$ cat config.mk
export PLATFORM = asap7
export DESIGN_NAME = fetch_stage_flat
export DESIGN_NICKNAME = d
export VERILOG_FILES = /design/src/rtl/mips_pkg.sv /design/src/rtl/fetch_stage_if.sv /design/src/rtl/fetch_stage_if_id_reg.sv /design/src/rtl/fetch_stage.sv /design/src/flat_wrapper.sv
export SDC_FILE = /design/constraint.sdc
export NUM_CORES = 1
export LEC_CHECK = 0
export ABC_AREA = 1
export BUFFER_PORTS_ARGS = -buffer_cell BUFx3_ASAP7_75t_R
export CAP_MARGIN = 20
export CORE_ASPECT_RATIO = 0.75
export CORE_MARGIN = 1.5
export CORE_UTILIZATION = 43
export CORNER = WC
export DETAILED_ROUTE_END_ITERATION = 10
export HOLD_SLACK_MARGIN = 2.0
export PLACE_DENSITY = 0.67
export SYNTH_ARGS = -nofsm -noshare
export SYNTH_HDL_FRONTEND = slang
export SYNTH_SLANG_ARGS = --single-unit
$ cat constraint.sdc
# times in ps, capacitances in fF
create_clock -name clk -period 515 [get_ports clk]
set_input_delay 77.25 -clock clk [delete_from_list [all_inputs] [get_ports clk]]
set_output_delay 77.25 -clock clk [all_outputs]
set_load 2 [all_outputs]
$ cat src/rtl/mips_pkg.sv
// Shared definitions for the pipelined MIPS core.
// Holds datapath widths, the NOP encoding and the pipeline-register payload
// struct. The IF/ID struct is reused by the later ID/EX, EX/MEM and MEM/WB
// registers. No ports.
package mips_pkg;

   localparam int unsigned INSTR_W = 32;
   localparam int unsigned ADDR_W  = 32;

   localparam logic [INSTR_W-1:0] NOP_INSTR = 32'h0000_0000;

   typedef struct packed {
      logic [INSTR_W-1:0] instr;
      logic [ADDR_W-1:0]  pc4;
      logic               valid;
   } if_id_t;

   // Empty pipeline slot: NOP instruction, zero PC+4, not valid.
   localparam if_id_t IF_ID_BUBBLE = '{instr: NOP_INSTR, pc4: '0, valid: 1'b0};

   // Instruction addresses must be word aligned.
   function automatic logic is_misaligned(input logic [ADDR_W-1:0] addr);
      return addr[1:0] != 2'b00;
   endfunction

endpackage

$ cat src/rtl/fetch_stage_if.sv
// Bundle of the fetch stage's handshake, memory and status signals.
// slave  : fetch_stage side (takes stall/redirect/imem_rdata, drives the rest).
// master : environment side (hazard unit, ID stage, instruction memory).
//   stall, redirect, redirect_target : control from hazard unit / ID stage
//   imem_addr, imem_rdata            : combinational instruction memory port
//   if_id_instr, if_id_pc4, if_id_valid : IF/ID register contents
//   misalign_err                     : sticky misaligned-redirect flag
//   fetch_cnt, stall_cnt, flush_cnt  : saturating performance counters
interface fetch_stage_if #(
   parameter int unsigned CNT_W = 16
) ();
   import mips_pkg::*;

   logic                 stall;
   logic                 redirect;
   logic [ADDR_W-1:0]    redirect_target;
   logic [ADDR_W-1:0]    imem_addr;
   logic [INSTR_W-1:0]   imem_rdata;
   logic [INSTR_W-1:0]   if_id_instr;
   logic [ADDR_W-1:0]    if_id_pc4;
   logic                 if_id_valid;
   logic                 misalign_err;
   logic [CNT_W-1:0]     fetch_cnt;
   logic [CNT_W-1:0]     stall_cnt;
   logic [CNT_W-1:0]     flush_cnt;

   modport slave (
      input  stall, redirect, redirect_target, imem_rdata,
      output imem_addr, if_id_instr, if_id_pc4, if_id_valid,
             misalign_err, fetch_cnt, stall_cnt, flush_cnt
   );

   modport master (
      output stall, redirect, redirect_target, imem_rdata,
      input  imem_addr, if_id_instr, if_id_pc4, if_id_valid,
             misalign_err, fetch_cnt, stall_cnt, flush_cnt
   );

endinterface

$ cat src/rtl/fetch_stage_if_id_reg.sv
// IF/ID pipeline register.
//   clk, reset : clock, synchronous active-high reset (loads a bubble)
//   load_en    : capture d this edge
//   flush      : load a bubble this edge; wins over load_en
//   d, q       : next / current IF/ID payload
module if_id_reg
   import mips_pkg::*;
(
   input  logic   clk,
   input  logic   reset,
   input  logic   load_en,
   input  logic   flush,
   input  if_id_t d,
   output if_id_t q
);

   if_id_t ifid_q;
   if_id_t ifid_d;

   always_comb begin
      ifid_d = ifid_q;
      if (flush) begin
         ifid_d = IF_ID_BUBBLE;
      end else if (load_en) begin
         ifid_d = d;
      end
   end

   always_ff @(posedge clk) begin
      if (reset) begin
         ifid_q <= IF_ID_BUBBLE;
      end else begin
         ifid_q <= ifid_d;
      end
   end

   assign q = ifid_q;

endmodule

$ cat src/rtl/fetch_stage.sv
// Instruction-fetch stage with IF/ID register for the pipelined MIPS core.
//   clk   : system clock, rising edge
//   reset : synchronous active-high reset
//   bus   : fetch_stage_if.slave -- stall/redirect control, instruction
//           memory port, IF/ID outputs, misalign flag and counters
// Per-edge priority: reset > redirect > stall > normal advance.
module fetch_stage
   import mips_pkg::*;
#(
   parameter logic [31:0] RESET_PC = 32'h0000_0000,
   parameter int unsigned CNT_W    = 16
) (
   input  logic          clk,
   input  logic          reset,
   fetch_stage_if.slave  bus
);

   logic [ADDR_W-1:0] pc_q, pc_d;
   logic [ADDR_W-1:0] pc_plus4;
   logic              misalign_q, misalign_d;
   logic [CNT_W-1:0]  fetch_cnt_q, fetch_cnt_d;
   logic [CNT_W-1:0]  stall_cnt_q, stall_cnt_d;
   logic [CNT_W-1:0]  flush_cnt_q, flush_cnt_d;
   if_id_t            if_id_next;
   if_id_t            if_id_cur;

   // Wraps modulo 2^32.
   assign pc_plus4 = pc_q + ADDR_W'(4);

   always_comb begin
      pc_d        = pc_q;
      misalign_d  = misalign_q;
      fetch_cnt_d = fetch_cnt_q;
      stall_cnt_d = stall_cnt_q;
      flush_cnt_d = flush_cnt_q;
      if (bus.redirect) begin
         // Low bits are dropped from the PC but still raise the sticky flag.
         pc_d = {bus.redirect_target[ADDR_W-1:2], 2'b00};
         if (is_misaligned(bus.redirect_target)) begin
            misalign_d = 1'b1;
         end
         if (flush_cnt_q != '1) begin
            flush_cnt_d = flush_cnt_q + CNT_W'(1);
         end
      end else if (bus.stall) begin
         if (stall_cnt_q != '1) begin
            stall_cnt_d = stall_cnt_q + CNT_W'(1);
         end
      end else begin
         pc_d = pc_plus4;
         if (fetch_cnt_q != '1) begin
            fetch_cnt_d = fetch_cnt_q + CNT_W'(1);
         end
      end
   end

   always_ff @(posedge clk) begin
      if (reset) begin
         pc_q        <= RESET_PC;
         misalign_q  <= 1'b0;
         fetch_cnt_q <= '0;
         stall_cnt_q <= '0;
         flush_cnt_q <= '0;
      end else begin
         pc_q        <= pc_d;
         misalign_q  <= misalign_d;
         fetch_cnt_q <= fetch_cnt_d;
         stall_cnt_q <= stall_cnt_d;
         flush_cnt_q <= flush_cnt_d;
      end
   end

   assign if_id_next = '{instr: bus.imem_rdata, pc4: pc_plus4, valid: 1'b1};

   // Redirect squashes the wrong-path fetch even when stall is also high.
   if_id_reg u_if_id_reg (
      .clk     (clk),
      .reset   (reset),
      .load_en (~bus.stall),
      .flush   (bus.redirect),
      .d       (if_id_next),
      .q       (if_id_cur)
   );

   assign bus.imem_addr    = pc_q;
   assign bus.if_id_instr  = if_id_cur.instr;
   assign bus.if_id_pc4    = if_id_cur.pc4;
   assign bus.if_id_valid  = if_id_cur.valid;
   assign bus.misalign_err = misalign_q;
   assign bus.fetch_cnt    = fetch_cnt_q;
   assign bus.stall_cnt    = stall_cnt_q;
   assign bus.flush_cnt    = flush_cnt_q;

endmodule

$ cat src/flat_wrapper.sv
// flat-port wrapper written by rule: the top's interface ports become plain ports
module fetch_stage_flat import mips_pkg::*;
#(
   parameter logic [31:0] RESET_PC = 32'h0000_0000,
   parameter int unsigned CNT_W    = 16
)
  (clk, reset, bus_stall, bus_redirect, bus_redirect_target, bus_imem_rdata, bus_imem_addr, bus_if_id_instr, bus_if_id_pc4, bus_if_id_valid, bus_misalign_err, bus_fetch_cnt, bus_stall_cnt, bus_flush_cnt);
  fetch_stage_if #(.CNT_W(CNT_W)) bus_i ();
  input  logic clk;
  input  logic reset;
  input wire logic [$bits(bus_i.stall)-1:0] bus_stall;
  input wire logic [$bits(bus_i.redirect)-1:0] bus_redirect;
  input wire logic [$bits(bus_i.redirect_target)-1:0] bus_redirect_target;
  input wire logic [$bits(bus_i.imem_rdata)-1:0] bus_imem_rdata;
  output wire logic [$bits(bus_i.imem_addr)-1:0] bus_imem_addr;
  output wire logic [$bits(bus_i.if_id_instr)-1:0] bus_if_id_instr;
  output wire logic [$bits(bus_i.if_id_pc4)-1:0] bus_if_id_pc4;
  output wire logic [$bits(bus_i.if_id_valid)-1:0] bus_if_id_valid;
  output wire logic [$bits(bus_i.misalign_err)-1:0] bus_misalign_err;
  output wire logic [$bits(bus_i.fetch_cnt)-1:0] bus_fetch_cnt;
  output wire logic [$bits(bus_i.stall_cnt)-1:0] bus_stall_cnt;
  output wire logic [$bits(bus_i.flush_cnt)-1:0] bus_flush_cnt;
  assign bus_i.stall = bus_stall;
  assign bus_i.redirect = bus_redirect;
  assign bus_i.redirect_target = bus_redirect_target;
  assign bus_i.imem_rdata = bus_imem_rdata;
  assign bus_imem_addr = bus_i.imem_addr;
  assign bus_if_id_instr = bus_i.if_id_instr;
  assign bus_if_id_pc4 = bus_i.if_id_pc4;
  assign bus_if_id_valid = bus_i.if_id_valid;
  assign bus_misalign_err = bus_i.misalign_err;
  assign bus_fetch_cnt = bus_i.fetch_cnt;
  assign bus_stall_cnt = bus_i.stall_cnt;
  assign bus_flush_cnt = bus_i.flush_cnt;
  fetch_stage #(.RESET_PC(RESET_PC), .CNT_W(CNT_W)) u_core (.clk(clk), .reset(reset), .bus(bus_i));
endmodule
==> impl_metrics.env, run 1 <==
export IMPL_arrival_ps=568
export IMPL_netlist_area_um2=115.6
export IMPL_route_detailed_drc=0
export IMPL_core_area_um2=265.4
export IMPL_ys_seq_area_share_pct=35.81
export IMPL_antennaDiodeCount=0
export IMPL_reg2reg_depth=8
export IMPL_yosys_area_share_simple_pct=23.48
export IMPL_wl_per_cell_um=2.134
export IMPL_finish_utilization_pct=54.18
export IMPL_vias_per_cell=6.639
export IMPL_layout_nets=1266
export IMPL_postCtsSetupBuffers=0
export IMPL_rsz0062_at_grt="no"
export IMPL_dieHeight_um=17.20
export IMPL_path_cells="NOR2x2 -> NAND2x1 -> NOR2x2 -> AO21x2 -> NAND2x2 -> BUFx2 -> NAND3x1 -> AOI21x1"
export IMPL_cts_resized=0
export IMPL_netlist_cell_type_count=33
export IMPL_cts_buffers=17
export IMPL_holdCritPathClass="primary input to flip-flop"
export IMPL_max_freq_mhz=2118
export IMPL_area_growth_pct=24.34
export IMPL_detailedRoute_firstPassIterationCount=4
export IMPL_io_pins=214
export IMPL_crit_path_frequent_cell="NOR2x2"
export IMPL_hold_path_depth=4
export IMPL_max_cap_viol_count=0
export IMPL_drive_gt1_share_pct=45.37
export IMPL_synth_top_area_share_pct=35.81
export IMPL_p_per_area_nw_per_um2=4460
export IMPL_hold_end="u_core.bus.imem_addr[13]"
export IMPL_setup_violations=0
export IMPL_worstSetupPathType="flip-flop to flip-flop"
export IMPL_yosysWarningCount=1
export IMPL_p_leak_nw=2027
export IMPL_cp_required_ps=611
export IMPL_finalCriticalPeriod_ps=472.2
export IMPL_holdWs_ps=11.66
export IMPL_slew_headroom_pct=27.30
export IMPL_pre_cts_slack_ps=49.75
export IMPL_vias=8723
export IMPL_crit_buf_inv=1
export IMPL_synth_comb_area_leader="compound AO/OA/AOI/OAI gates"
export IMPL_timing_final_ws_setup_ps=42.85
export IMPL_reg2reg_slack_ps=43
export IMPL_worst_path_max_fanout=17
export IMPL_grt_max_degree=64
export IMPL_cts_buffer_depth=2
export IMPL_ir_drop_uv=2183
export IMPL_clk_pin_slew_ps=23
export IMPL_clk_latency_ps=124
export IMPL_hold_start="bus_redirect_target[13]"
export IMPL_dr_first_iter_drc_count=143
export IMPL_run_status="finished, final reports clean"
export IMPL_rows=52
export IMPL_cts_tree="built"
export IMPL_rr_endpoint="u_core.bus.fetch_cnt[15]"
export IMPL_end_kind="flip-flop"
export IMPL_cts_root_buf="BUFx4"
export IMPL_finalCritPeriodShare_pct=91.68
export IMPL_hold_violations=0
export IMPL_synth_compound_area_share_pct=27.06
export IMPL_yosys_area_top_type="DFFHQNx1"
export IMPL_wirelength_mm=2.804
export IMPL_postRouteAntennaNets=0
export IMPL_r2r_start="u_core.bus.fetch_cnt[0]"
export IMPL_syn_inst=948
export IMPL_grt_overflow=0
export IMPL_initial_core_util_pct=43.57
export IMPL_gp_congestion=0.5698
export IMPL_yosys_register_bits=142
export IMPL_die_area_um2=377.3
export IMPL_grt_pass1_wl_mm=4.302
export IMPL_grt_use_total_pct=8.939
export IMPL_clkSinkCount=142
export IMPL_die_w_um=21.93
export IMPL_yosys_area_share_adder_pct=0
export IMPL_finalClockSkew_ps=8.330
export IMPL_syn_avg_cell_area_um2=0.1220
export IMPL_max_stage_delay_ps=108
export IMPL_slew_viol_final=0
export IMPL_slowest_stage="DFFHQNx1"
export IMPL_cts_htree_levels=4
export IMPL_synth_xor_area_share_pct=3.745
export IMPL_worstMarginPinSlew_ps=232.6
export IMPL_fin_setup_tns_ps=0
export IMPL_startpoint_type="flip-flop"
export IMPL_port_buffers=209
export IMPL_cp_top_family="simple AND/OR/NAND/NOR gates"
export IMPL_grt_pass1_vias=8054
export IMPL_hpwl_mm=2.145
export IMPL_ys_top_cells_by_area="DFFHQNx1, OA21x2, NOR2x1, AOI21x1, NAND2x1"
area by class of cell:
class                           count  area [um^2]
Clock buffer                       26        5.234
Clock inverter                      5       0.4374
Fill cell                        1445        121.6
Inverter                          165        7.567
Multi-Input combinational cell    595        62.77
Sequential cell                   142        41.41
Tap cell                          104        3.033
Tie cell                            4       0.1750
Timing Repair Buffer              273        23.14
cell usage after synthesis, drive strengths merged:
cell type	instances
NAND3	12
NOR3	4
AOI22	16
AOI211	1
OA21	127
INV	165
OR3	3
AO22	13
NOR2	102
NAND2	83
BUF	45
OAI21	32
OR4	2
AOI21	64
AND3	20
AO21	33
TIELO	1
XOR2	27
AND4	4
OR2	8
DFFHQN	142
AND2	44
worst max-delay path by stage:
stage                                        from                        to  slack (ps)  depth (start not counted)
after global routing      u_core.bus.fetch_cnt[0]  u_core.bus.fetch_cnt[15]          24                          8
after detailed placement  u_core.bus.fetch_cnt[0]  u_core.bus.fetch_cnt[11]          50                          8
after floorplan           u_core.bus.fetch_cnt[0]   u_core.bus.fetch_cnt[0]         113                          9
after global placement    u_core.bus.fetch_cnt[0]  u_core.bus.fetch_cnt[11]          56                          8
final                     u_core.bus.fetch_cnt[0]  u_core.bus.fetch_cnt[15]          43                          8
after CTS                 u_core.bus.fetch_cnt[0]  u_core.bus.fetch_cnt[15]          44                          8
per-stage QoR:
stage,cells,total power [mW],cell area (um^2)
2_1_floorplan,951,0.3441,115.8
3_3_place_gp,1238,0.3728,134.8
3_5_place_dp,1238,0.3730,134.8
4_1_cts,1291,0.6436,142.1
5_1_grt,1314,0.6588,143.8
6_report,1314,0.6412,143.8
placed cells by master (no fill, tap or decap), types with 13 or more instances in the layout:
master    netlist  routed
AND2x2         42      42
AND3x1         20      20
AO21x1         31      31
AO22x1         13      13
AOI21x1        64      64
AOI22x1        16      16
BUFx10          0      19
BUFx2          36      63
BUFx3           3     209
DFFHQNx1      142     142
INVx1         148     147
INVx2          12      13
NAND2x1        75      75
NOR2x1         91      91
OA21x2        127     127
OAI21x1        32      32
XOR2x2         27      27
cell families after synthesis:
group,count (synthesis)
AOI/OAI and AO/OA,286
and+or+nand+nor,282
buffers and inverters,210
DFF,142
xor gates and xnor gates,27
other,1
routing by layer:
layer	wire, um	track usage, %
M2	1163	20.50
M3	1264	16.70
M4	239	3.547
M5	137	3.074
M6	0	0
M7	0	0
registers in the layout (all words and copies together) (netlist names):
name	count
u_core.u_if_id_reg.q	63
u_core.bus.imem_addr	30
u_core.bus.fetch_cnt	16
u_core.bus.flush_cnt	16
u_core.bus.stall_cnt	16
u_core.bus.misalign_err	1
timing repair:
item                                    4_1_cts  5_1_grt
endpoints found under the setup margin        0        0
hold buffers                                 22       23
hold endpoints to repair                     22       23
worst reg2reg max path: stages, from the launching register on:
cell,delay (ps)
DFFHQNx1,108
NOR2x2,42
NAND2x1,33
NOR2x2,32
AO21x2,52
NAND2x2,69
BUFx2,72
NAND3x1,18
AOI21x1,19
power by group:
part	leakage [nW]	total, mW	switching (mW)	internal (mW)
registers	374	0.275	0.00734	0.268
clock network	115	0.272	0.103	0.169
logic	1540	0.0935	0.0469	0.0451
total	2030	0.641	0.158	0.481
Note: power is estimated with default switching activity, not from simulation.
==> run 2: changes to the inputs <==
- ABC_AREA: 1 -> default
- PLACE_DENSITY: 0.67 -> 0.68
==> run 2 against run 1 <==
Effect of this change: sequential share of layout area increased by 3.2 points; sequential power about the same; sequential cell count unchanged.
==> impl_metrics.env, run 2 <==
export IMPL_dr_first_iter_drc_count=231
export IMPL_hpwl_mm=1.931
export IMPL_vias=8145
export IMPL_p_leak_nw=1877
export IMPL_clk_latency_ps=124
export IMPL_yosysWarningCount=1
export IMPL_finalCritPeriodShare_pct=91.91
export IMPL_gp_congestion=0.5626
export IMPL_p_total_mw=0.6011
export IMPL_wirelength_mm=2.595
export IMPL_yosysMostFrequentCell="INVx1"
export IMPL_syn_inst=899
export IMPL_hold_violations=0
export IMPL_grt_pass1_vias=7303
export IMPL_clkSinkCount=142
export IMPL_synth_top_area_share_pct=38.32
export IMPL_ys_flop_type="DFFHQNx1"
export IMPL_clk_pin_slew_ps=23
export IMPL_max_freq_mhz=2113
export IMPL_wl_per_cell_um=2.214
export IMPL_cts_htree_levels=4
export IMPL_end_kind="flip-flop"
export IMPL_synthTopCellsByCount="INVx1, DFFHQNx1, BUFx2"
export IMPL_ir_drop_uv=1809
export IMPL_async_flop_share_pct=0
export IMPL_grt_use_m3_pct=14.37
export IMPL_netlist_area_um2=108.1
export IMPL_arrival_ps=574
export IMPL_cts_tree="built"
export IMPL_timing_final_ws_setup_ps=41.68
export IMPL_die_w_um=21.31
export IMPL_worst_path_max_fanout=12
export IMPL_area_growth_pct=19.62
export IMPL_layout_common_cells="BUFx3, INVx1, DFFHQNx1, OR2x2, OR3x1"
export IMPL_yosys_area_top_type="DFFHQNx1"
export IMPL_dr_wl_m3_mm=1.054
export IMPL_route_detailed_drc=0
export IMPL_syn_avg_cell_area_um2=0.1202
export IMPL_finalClockSkew_ps=9.100
export IMPL_drive_gt1_share_pct=47.39
export IMPL_placed_area_um2=123.4
export IMPL_core_area_um2=246.4
export IMPL_slew_headroom_pct=35.76
export IMPL_p_per_area_nw_per_um2=4650
export IMPL_startpoint_type="flip-flop"
export IMPL_grt_max_degree=59
export IMPL_cts_buffers=17
export IMPL_setup_violations=0
export IMPL_pre_cts_slack_ps=42.49
export IMPL_cts_buffer_depth=2
export IMPL_finish_utilization_pct=52.46
export IMPL_yosys_register_bits=142
export IMPL_layout_nets=1127
export IMPL_dieHeight_um=16.73
export IMPL_largest_reg_flops=63
export IMPL_max_cap_viol_count=0
export IMPL_die_area_um2=356.4
export IMPL_top_usage_layer="M2"
export IMPL_holdCritPathClass="primary input to flip-flop"
export IMPL_port_buffers=209
export IMPL_antennaDiodeCount=0
export IMPL_io_pins=214
export IMPL_m2_usage_pct=21.26
export IMPL_netlist_cell_type_count=37
export IMPL_rows=50
export IMPL_worstSetupPathType="flip-flop to flip-flop"
export IMPL_use_m4_pct=4.838
export IMPL_fin_area_um2=129.3
export IMPL_detailedRoute_firstPassIterationCount=4
export IMPL_ys_seq_area_share_pct=38.32
export IMPL_worstMarginPinSlew_ps=205.6
export IMPL_postRouteAntennaNets=0
export IMPL_grt_pass1_wl_mm=3.970
export IMPL_wl_m2_mm=1.105
export IMPL_fin_setup_tns_ps=0
export IMPL_cp_required_ps=615
export IMPL_run_status="finished, final reports clean"
export IMPL_grt_overflow=0
export IMPL_vias_per_cell=6.950
export IMPL_final_common_cell="BUFx3"
export IMPL_ys_top_cells_by_area="DFFHQNx1, BUFx2, INVx1, OA211x2, OR2x2"
export IMPL_cts_root_buf="BUFx4"
export IMPL_rsz0062_at_grt="no"
export IMPL_finalCriticalPeriod_ps=473.3
export IMPL_wl_m4_um=334
export IMPL_cts_resized=0
export IMPL_initial_core_util_pct=43.86
export IMPL_grt_use_total_pct=8.675
export IMPL_slew_viol_final=0
[run 2: report_power, final]
part / switching, mW / internal [mW] / leakage [nW] / total (mW)
Combinational: 0.0383 / 0.0425 / 1400 / 0.0822
Clock: 0.103 / 0.144 / 100 / 0.246
Sequential: 0.00516 / 0.267 / 373 / 0.273
[run 2: repair_timing]
action,CTS,global route
setup buffers,0,0
hold buffers,8,3
hold endpoints to repair,8,3
[run 2: final timing paths]
path,cells after the start,start,to,slack (ps)
max reg2reg,5,u_core.bus.fetch_cnt[2],u_core.bus.fetch_cnt[3],42
min reg2reg,1,u_core.bus.flush_cnt[15],u_core.bus.flush_cnt[15],85
max,5,u_core.bus.fetch_cnt[2],u_core.bus.fetch_cnt[3],42
min,3,bus_redirect_target[11],u_core.bus.imem_addr[11],10
[run 2: layout make-up]
class,count,area (um^2)
Clock buffer,26,4.549
Inverter,151,6.678
Fill cell,1285,117.1
Tie cell,4,0.1750
Tap cell,100,2.916
Timing Repair Buffer,247,21.43
Multi-Input combinational cell,496,51.55
Clock inverter,6,0.5540
Sequential cell,142,41.41
[run 2: worst max-delay path: stages, from the launching register on]
cell	delay, ps
DFFHQNx1	86
OR5x1	91
OR3x1	81
OAI21x1	93
OR3x1	59
AND3x1	39
[run 2: metal layers]
metal | share of wire, % | vias to the layer above
M6 | 0 | 0
M7 | 0 | -
M4 | 13 | 128
M2 | 43 | 4274
M5 | 3.9 | 2
M3 | 41 | 518
M1 | - | 3223
[run 2: kinds of logic after synthesis]
logic type	share of synthesized area, %
flops	38.32
simple gates	24.41
buf+inv	13.94
compound gates	19.25
xor+xnor	4.047
other cells	0.04047
[run 2: per-stage QoR]
step           hold slack (ps)  cells
5_1_grt                  2.588   1172
3_5_place_dp             85.42   1129
6_report                 10.00   1172
3_3_place_gp             83.49   1129
2_1_floorplan            80.76    902
4_1_cts                  3.689   1169
